File: config.mk
export PLATFORM = ihp-sg13g2
export DESIGN_NAME = mem_port_arbiter_flat
export DESIGN_NICKNAME = d
export VERILOG_FILES = /design/src/rtl/mem_port_arbiter_pkg.sv /design/src/rtl/mem_port_arbiter_if.sv /design/src/rtl/mem_port_arbiter_decoder.sv /design/src/rtl/mem_port_arbiter.sv /design/src/flat_wrapper.sv
export SDC_FILE = /design/constraint.sdc
export NUM_CORES = 1
export LEC_CHECK = 0
export ABC_AREA = 1
export BUFFER_PORTS_ARGS = -buffer_cell sg13g2_buf_2
export CORE_AREA = 20 20 83 86
export CTS_CLUSTER_DIAMETER = 120
export DETAILED_ROUTE_END_ITERATION = 8
export DIE_AREA = 0 0 103 106
export GPL_TIMING_DRIVEN = 0
export PLACE_DENSITY = 0.75
export SLEW_MARGIN = 20
export SYNTH_ARGS = -nofsm -noshare
export SYNTH_HDL_FRONTEND = slang
export SYNTH_SLANG_ARGS = --single-unit
export TNS_END_PERCENT = 10
File: constraint.sdc
create_clock -name i_clk -period 1.28 [get_ports i_clk]
set_input_delay 0.128 -clock i_clk [delete_from_list [all_inputs] [get_ports i_clk]]
set_output_delay 0.128 -clock i_clk [all_outputs]
set_load 0.01 [all_outputs]
File: src/rtl/mem_port_arbiter_pkg.sv
// Shared widths, state encoding and round-robin search for the data-memory port arbiter.
package mem_port_arbiter_pkg;

   localparam int NB_REQ      = 4;
   localparam int NB_REQ_ID   = 2;
   localparam int NB_HOLD_CNT = 8;

   typedef enum logic [1:0] {
      ST_IDLE    = 2'd0,
      ST_GRANT   = 2'd1,
      ST_RELEASE = 2'd2
   } state_t;

   // Returns {found, index}: first set request scanning upward from ptr, wrapping mod NB_REQ.
   function automatic logic [NB_REQ_ID:0] rr_pick(input logic [NB_REQ-1:0]    req,
                                                  input logic [NB_REQ_ID-1:0] ptr);
      logic                 found;
      logic [NB_REQ_ID-1:0] idx;
      logic [NB_REQ_ID-1:0] cand;
      found = 1'b0;
      idx   = ptr;
      for (int i = 0; i < NB_REQ; i++) begin
         cand = ptr + NB_REQ_ID'(i);
         if (!found && req[cand]) begin
            found = 1'b1;
            idx   = cand;
         end
      end
      return {found, idx};
   endfunction

endpackage

File: src/rtl/mem_port_arbiter_if.sv
// Request/grant bundle between the memory-port requesters and the arbiter.
interface mem_port_arbiter_if;
   import mem_port_arbiter_pkg::*;

   logic [NB_REQ-1:0]    req;
   logic [NB_REQ-1:0]    gnt;
   logic [NB_REQ_ID-1:0] gnt_id;
   logic                 busy;
   logic                 preempt;

   modport master (output req, input gnt, gnt_id, busy, preempt);
   modport slave  (input req, output gnt, gnt_id, busy, preempt);

endinterface

File: src/rtl/mem_port_arbiter_decoder.sv
// Enabled 2-to-4 one-hot decoder driving the memory-port select lines.
module decoder_2to4
   import mem_port_arbiter_pkg::*;
(
   input  logic                 en,
   input  logic [NB_REQ_ID-1:0] sel,
   output logic [NB_REQ-1:0]    dec
);

   always_comb begin
      dec = '0;
      if (en) dec[sel] = 1'b1;
   end

endmodule

File: src/rtl/mem_port_arbiter.sv
// Round-robin owner selection for the shared data-memory port, with bounded hold
// and a one-cycle dead gap between owners.
//
//   state      | meaning
//   -----------+------------------------------------------------------------
//   ST_IDLE    | no owner; arbitrate every cycle
//   ST_GRANT   | owner holds the port; cnt tracks consecutive grant cycles
//   ST_RELEASE | dead cycle between owners; arbitrates exactly like ST_IDLE
module mem_port_arbiter
   import mem_port_arbiter_pkg::*;
#(
   parameter int unsigned MAX_HOLD = 8
)(
   input  logic               i_clk,
   input  logic               i_rst_n,
   mem_port_arbiter_if.slave  bus
);

   localparam logic [NB_HOLD_CNT-1:0] CNT_LAST = NB_HOLD_CNT'(MAX_HOLD - 1);

   state_t                 state, nxt_state;
   logic [NB_REQ_ID-1:0]   owner, nxt_owner;
   logic [NB_REQ_ID-1:0]   ptr, nxt_ptr;
   logic [NB_HOLD_CNT-1:0] cnt, nxt_cnt;
   logic                   preempt_q, nxt_preempt;
   logic [NB_REQ_ID:0]     pick;
   logic [NB_REQ-1:0]      gnt_dec;

   assign pick = rr_pick(bus.req, ptr);

   decoder_2to4 u_gnt_dec (
      .en  (state == ST_GRANT),
      .sel (owner),
      .dec (gnt_dec)
   );

   always_ff @(posedge i_clk or negedge i_rst_n) begin
      if (!i_rst_n) begin
         state     <= ST_IDLE;
         owner     <= '0;
         ptr       <= '0;
         cnt       <= '0;
         preempt_q <= 1'b0;
      end else begin
         state     <= nxt_state;
         owner     <= nxt_owner;
         ptr       <= nxt_ptr;
         cnt       <= nxt_cnt;
         preempt_q <= nxt_preempt;
      end
   end

   // gnt_dec equals one-hot(owner) in ST_GRANT, so it doubles as the competitor mask.
   always_comb begin
      nxt_state   = state;
      nxt_owner   = owner;
      nxt_ptr     = ptr;
      nxt_cnt     = cnt;
      nxt_preempt = 1'b0;
      case (state)
         ST_IDLE, ST_RELEASE: begin
            if (pick[NB_REQ_ID]) begin
               nxt_state = ST_GRANT;
               nxt_owner = pick[NB_REQ_ID-1:0];
               nxt_ptr   = pick[NB_REQ_ID-1:0] + NB_REQ_ID'(1);
               nxt_cnt   = '0;
            end else begin
               nxt_state = ST_IDLE;
            end
         end
         ST_GRANT: begin
            if (!bus.req[owner]) begin
               nxt_state = ST_RELEASE;
            end else if ((cnt == CNT_LAST) && (|(bus.req & ~gnt_dec))) begin
               nxt_state   = ST_RELEASE;
               nxt_preempt = 1'b1;
            end else if (cnt != CNT_LAST) begin
               nxt_cnt = cnt + NB_HOLD_CNT'(1);
            end
         end
         default: nxt_state = ST_IDLE;
      endcase
   end

   always_comb begin
      bus.gnt     = gnt_dec;
      bus.gnt_id  = owner;
      bus.busy    = (state == ST_GRANT);
      bus.preempt = preempt_q;
   end

endmodule
File: src/flat_wrapper.sv
// flat-port wrapper written by rule: the top's interface ports become plain ports
module mem_port_arbiter_flat import mem_port_arbiter_pkg::*;
#(
   parameter int unsigned MAX_HOLD = 8
)
  (i_clk, i_rst_n, bus_req, bus_gnt, bus_gnt_id, bus_busy, bus_preempt);
  mem_port_arbiter_if bus_i ();
  input  logic i_clk;
  input  logic i_rst_n;
  input wire logic [$bits(bus_i.req)-1:0] bus_req;
  output wire logic [$bits(bus_i.gnt)-1:0] bus_gnt;
  output wire logic [$bits(bus_i.gnt_id)-1:0] bus_gnt_id;
  output wire logic [$bits(bus_i.busy)-1:0] bus_busy;
  output wire logic [$bits(bus_i.preempt)-1:0] bus_preempt;
  assign bus_i.req = bus_req;
  assign bus_gnt = bus_i.gnt;
  assign bus_gnt_id = bus_i.gnt_id;
  assign bus_busy = bus_i.busy;
  assign bus_preempt = bus_i.preempt;
  mem_port_arbiter #(.MAX_HOLD(MAX_HOLD)) u_core (.i_clk(i_clk), .i_rst_n(i_rst_n), .bus(bus_i));
endmodule
; ---- Yosys cells after proc, flatten, opt, wreduce, memory -nomap -nowiden
; Cells that the tools add are included.
[totals]
in_bits = 6
ff_bits = 15
output_inout_bits = 8
word_cells = 73
[op_classes]
bitwise_logic = 2
n_eq_ne = 9
reduce_logical = 14
addsub = 5
order_cmp = 6
muxes = 32
[ops]
columns = op, n
row1 = 8-bit 2-to-1 mux, 4
row2 = 8-bit case mux with 2 select lines, 1
row3 = 2-bit by 3-bit less-than comparator with 1-bit output (second input constant), 5
row4 = 1-bit 2-to-1 mux, 14
row5 = 1-bit binary-select mux with 2-bit select, 5
row6 = 2-bit 2-to-1 mux, 5
row7 = 8-bit by 1-bit adder with 8-bit output (second input constant), 1
row8 = 8-bit by 3-bit equality test with 1-bit output (second input constant), 1
row9 = 8-bit by 3-bit != test with 1-bit output (second input constant), 1
row10 = 2-bit by 1-bit != test with 1-bit output (second input constant), 3
row11 = 1-bit logical AND, 5
row12 = 5-bit AND reduction, 1
row13 = 2-bit by 1-bit adder with 2-bit output (second input constant), 2
row14 = 2-bit adder (second input constant), 2
row15 = 4-bit bitwise AND, 1
row16 = 4-bit 2-to-1 mux, 1
row17 = 4-bit inverter, 1
row18 = 2-bit case mux with 2 select lines, 1
row19 = 4-bit OR reduction, 1
row20 = 1-bit zero test, 3
row21 = 3-bit != test (second input constant), 1
row22 = 1-bit demux with 2-bit select, 1
row23 = 2-bit by 1-bit equality test with 1-bit output (second input constant), 1
row24 = 2-bit equality test (second input constant), 1
row25 = 6 further kinds, 6

; ---- Longest topological paths before layout
[logic_depth]
ltp_word = 14
mapped_depth = 14
depth_no_buf = 14

; ---- Hierarchy
; From an unflattened synthesis, not the netlist that was laid out.
[hier_totals]
hier_cells = 158
hier_area_um2 = 1950.4
[by_module_without_submodules]
columns = module, cells_per_inst, seq_area_each_um2, n_inst, area_per_inst_um2
row1 = mem_port_arbiter, 150, 734.8, 1, 1870.6
row2 = decoder_2to4, 8, 0.0, 1, 79.8

; ---- Worst setup path after synthesis
; Ideal clock, no wire load.
[synth_timing]
path_type = register to register
start = register u_core.ptr[0]
end = register u_core.ptr[1]
period_less_slack_ps = 1234
arrival_ps = 1117
required_time_ps = 1164
stages_incl_launch_ff = 14
path_slack_ps = 46
setup_time_ps = 116
path_buffers = 2
path_cell_list = dfrbpq_1 buf_16 xnor2_1 nand2_2 nand2_2 nor2_2 nand2_2 nor2_2 nor2_2 buf_8 nand3_1 nand2_1 nand2_1 nand2_1
[synth_via]
elab_chain_len = 13
elab_cells_between_ends = 26
classes_between = 4 x add/sub / 15 x mux / 7 x reduce/logical
[synth_lines]
columns = item, line
row1 = from (decl), mem_port_arbiter.sv:23  ; logic [NB_REQ_ID-1:0] ptr, nxt_ptr;
row2 = from (signal assigned), mem_port_arbiter.sv:47  ; ptr <= nxt_ptr;
row3 = "parallel branches: the longest is 13 deep, another holds 2-bit by 1-bit adder with 2-bit output", n/a
; Parallel ways; which one is timed is not known. The select of a mux whose other input is x is not followed.
; A chain may end at the register's enable or synchronous reset.

; ---- Worst setup path in the final report
[layout_timing]
start = register u_core.ptr[0]
end = register u_core.owner[1], in the netlist u_core.bus.gnt_id[1]
[layout_via]
elab_chain_len = 13
elab_cells_between_ends = 25
classes_between = 3 x add/sub / 15 x mux / 7 x reduce/logical
[layout_lines]
columns = item, line
row1 = "parallel branches: the longest is 13 deep, another holds 2-bit by 1-bit adder with 2-bit output", n/a
row2 = to (signal assigned), mem_port_arbiter.sv:46  ; owner <= nxt_owner;
row3 = to (decl), mem_port_arbiter.sv:22  ; logic [NB_REQ_ID-1:0] owner, nxt_owner;
; Parallel ways; which one is timed is not known. The select of a mux whose other input is x is not followed.

==> impl.org <==
** Global routing
- Global-route wire length before repair :: 6480 µm
- Maximum number of pins on one net before global-route repair :: 9
- Number of global-route vias before repair :: around 1100
- After global routing the overflow that remains totals 0.
- The initial antenna violation count is 0.
- In the global route stage, overall resource usage came out at 0.0535.

** Status
- Violations in the final reports :: negative setup slack
- Status :: finished, violations left

** Yosys
- Most area-hungry cell type in the Yosys netlist :: dfrbpq_1
- Counting distinct cell types in the post-synthesis netlist gives 22.
- For this run, the leading register cell type out of synthesis is dfrbpq_1.
- Synth Cell Area :: 0.00199 mm²
- Syn avg cell area :: 12.5 µm²
- Seq cells post-synth :: 15
- The share of synthesized area in the top cell type comes to 0.370.
- For this run, the number of Yosys warnings is 1.
- Cell types occupying the most area after synthesis :: dfrbpq_1, nand2_1, nand3_1, nor2_1, inv_1
- In the synthesized netlist, the number of instances is 159.
- After synthesis, the most frequently instantiated cells are nand2_1, inv_1, nor2_1.
- Of the synthesized area, sequential elements account for 0.370.
- Most frequently used cell type in the post-synthesis netlist :: nand2_1
- The number of nets in the synthesized netlist is between 150 and 200.

** Layout
- The area growth from synthesis to layout is 23.4%.
- Count of nets after finishing :: about 210
- Of the cells placed in the final design, the portion with a size suffix greater than 1 is 0.224.
- The layout has 198 filler cells.
- Total area of multi-input combinational cells :: ~0.0011 mm²
- Fin area :: roughly 0.0025 mm²
- In the final layout, flip-flops and latches occupy 737 µm².
- Antenna diode count :: 0
- For this run, the share of the core covered by cells in the final layout is 0.650.

** Timing
- Setup repair after global routing could not meet its margin everywhere.
- For the final database, setup skew stands at 0.00826 ns.
- Subtracting the final worst setup slack from the clock period gives 1.47 ns.
- Setup TNS after final layout :: -1.02 ns
- Number of max-fanout violations in the final report :: 0
- Headroom to the max-slew limit came out at 0.903.
- Final Hold Fails :: 0
- For the pin with the worst max-slew slack, the measured transition is 0.242 ns.
- Setup violations remaining at the end of the flow were counted as 11.
- Share of the cycle needed by the critical path after routing :: 1.15
- Final worst slack :: -0.193 ns
- Final hold analysis gives a worst-case slack of approximately 0.25 ns.
- Final slew viol count :: 0
- Timing-limited maximum frequency :: 679 MHz

** Die
- Core outline area :: 0.00377 mm²
- Across the placement rows, the number of tap cells is 0.
- Die boundary height :: 106 µm
- For this configuration, the core starts out at a cell density of 0.527.
- 14 I/O pins were placed.
- Overall die width :: about 100 µm
- Die Area :: 0.0109 mm²
- The floorplan has 16 rows.

** Critical path
- Setup crit end kind :: flop
- Data arrival time of the critical path :: around 1.5 ns
- On the worst path, the slowest cell contributes a delay of 0.21 ns.
- Startpoint-to-endpoint class of the critical path :: flop to flop
- The number of cells on the worst reg-to-reg path is 13.
- Worst setup slack for register-to-register paths :: -0.19 ns
- In this run the critical register-to-register path is launched from u_core.ptr[0]$_DFFE_PN0P_.
- Cell repeated most along the worst path :: nand2_1
- Data required time of the worst path :: between 1 and 1.5 ns
- Worst path top cell family by delay :: simple AND/OR/NAND/NOR gates
- Traced cell by cell, the critical path runs through buf_16 > buf_16 > xnor2_1 > buf_2 > nand2_1 > nand2_1 > nand3_1 > nand2_1 > nand2_1 > nor2b_1 > nor2b_1 > buf_1 > a21oi_1.
- In this run the worst path has a maximum fanout of 8.
- Element type at the critical path start :: flop
- Buffers & Inverters on Critical Path :: 4
- On the critical path, the stage with the largest delay is an instance of dfrbpq_2.
- Critical path launch point :: u_core.ptr[0]$_DFFE_PN0P_
- The worst register-to-register path ends at u_core.bus.gnt_id[1]$_DFFE_PN0P_.

** Clock tree
- Hold Buf Count CTS :: 0
- Clock-pin slew reported for the worst setup and hold paths after clock tree synthesis :: 0.05 ns
- TritonCTS clock tree :: done
- Number of sinks driven by the clock tree :: 15
- The tree is rooted in a buf_2.
- Maximum buffer depth of the clock tree :: 2
- Clock latency of the later-clocked register in the worst-skew pair :: 0.19 ns
- The H-tree generated during clock tree synthesis spans 2 levels.
- In this run, CTS created clock tree buffers numbering 5.

** Route
- First-pass iteration count of the detailed router :: 4
- Drt via density :: 5.87
- In this run, the number of DRC markers left after iteration 0 of detailed routing was 78.
- Detailed routing inserted a total of 1180 vias.
- DRC violation count after routing :: 0
- Dividing the detail-routed wire length by the instance count gives 19.9 µm.
- Total Routed Length :: 4000 µm
- Once detail routing completed, the nets flagged for antenna violations numbered 0.

** Placement
- Routability-driven placement finished with a final weighted congestion of between 0.5 and 0.6.
- In this run the cell area measured after placement is 0.00214 mm².
- The wire-length estimate of the detail-placed layout is between 2000 and 3000 µm.
- During placement, the flow inserted port buffers numbering 13.

** Hold path
- The worst hold path belongs to the class input pin to flop.
- End point of the most critical hold path :: u_core.state[1]$_DFFE_PN0P_
- Worst hold stages :: 4
- Hold path startpoint :: bus_req[3]

** Power
- Static Leak :: 98.8 nW
- Power Total :: 0.00296 W
- Power spread over the standard cell area amounts to 1200 mW/mm².
- Maximum ir drop on the vdd rail :: 9.70 mV

** Flow run
- Max-cap check violation count :: 0
## state kept, by name, summed over array words and instances, names as in the netlist
| name | count |
|---|---|
| u_core.bus.gnt_id | 2 |
| u_core.cnt | 8 |
| u_core.bus.preempt | 1 |
| u_core.ptr | 2 |
| u_core.state | 2 |
## worst register-to-register path: stages, from the launching register on
cell and delay (ns):
dfrbpq_2 0.21, buf_16 0.08, buf_16 0.07, xnor2_1 0.16
buf_2 0.13, nand2_1 0.05, nand2_1 0.06, nand3_1 0.12
nand2_1 0.06, nand2_1 0.07, nor2b_1 0.08, nor2b_1 0.09
buf_1 0.11, a21oi_1 0.06
## worst max-delay path by stage
stage / to / slack (ns) / depth (start not counted)
4_1_cts: u_core.bus.gnt_id[0]$_DFFE_PN0P_ / -0.08 / 14
3_5_place_dp: u_core.ptr[1]$_DFFE_PN0P_ / -0.48 / 15
3_3_place_gp: u_core.ptr[1]$_DFFE_PN0P_ / -0.07 / 13
5_1_grt: u_core.ptr[1]$_DFFE_PN0P_ / -0.28 / 14
6_report: u_core.bus.gnt_id[1]$_DFFE_PN0P_ / -0.19 / 13
2_1_floorplan: u_core.ptr[1]$_DFFE_PN0P_ / 0.05 / 13
## cell families (layout without fill, tap and decap cells)
family | Yosys count | after routing | synth area share
xor gates and xnor gates | 4 | 4 | 0.0292
buffers and inverters | 24 | 66 | 0.117
DFF | 15 | 15 | 0.370
and+or+nand+nor | 95 | 95 | 0.385
AOI/OAI and AO/OA | 21 | 21 | 0.0994
## metrics by stage
step / instances / worst slack (ns)
6_report: 201 / -0.193
5_1_grt: 201 / -0.284
4_1_cts: 197 / -0.0812
3_5_place_dp: 176 / -0.475
3_3_place_gp: 172 / -0.0683
2_1_floorplan: 159 / 0.0465
## layout make-up
type / instances / share of cell area
Inverter: 21 / 0.0503
Clock buffer: 5 / 0.0185
Clock inverter: 1 / 0.00222
Timing Repair Buffer: 36 / 0.152
Buffer: 3 / 0.0466
Multi-Input combinational cell: 120 / 0.430
Sequential cell: 15 / 0.300
## cell usage in the layout (no fill, tap or decap), types with 2 or more instances in the layout
master	n
buf_2	20
inv_2	2
o21ai_1	11
a22oi_1	2
nand3_1	13
buf_16	4
inv_1	19
nor2b_1	5
buf_1	18
xnor2_1	3
dfrbpq_1	14
nand2_1	44
nand2_2	8
a21oi_1	7
nor2_2	5
nor2_1	14
and2_1	2
## repair_timing
action,4_1_cts,5_1_grt
pin swaps,10,6
gates resized for setup,11,9
setup buffers,17,4
endpoints found under the setup margin,13,15
gates cloned,0,0
## routing by layer
| layer | GRT usage | wire length, µm |
|---|---|---|
| Metal4 | 0 | 272 |
| Metal2 | 0.158 | 2230 |
| Metal5 | 0 | 22 |
| Metal3 | 0.0698 | 1470 |
## report_power, final
part,total [W],switching [W],internal (W)
clock,0.000189,0.000109,0.0000795
combinational,0.00186,0.000974,0.000887
sequential,0.000906,0.0000704,0.000836
total,0.00296,0.00115,0.00180
No activity file was read; power rests on OpenSTA's default activity.
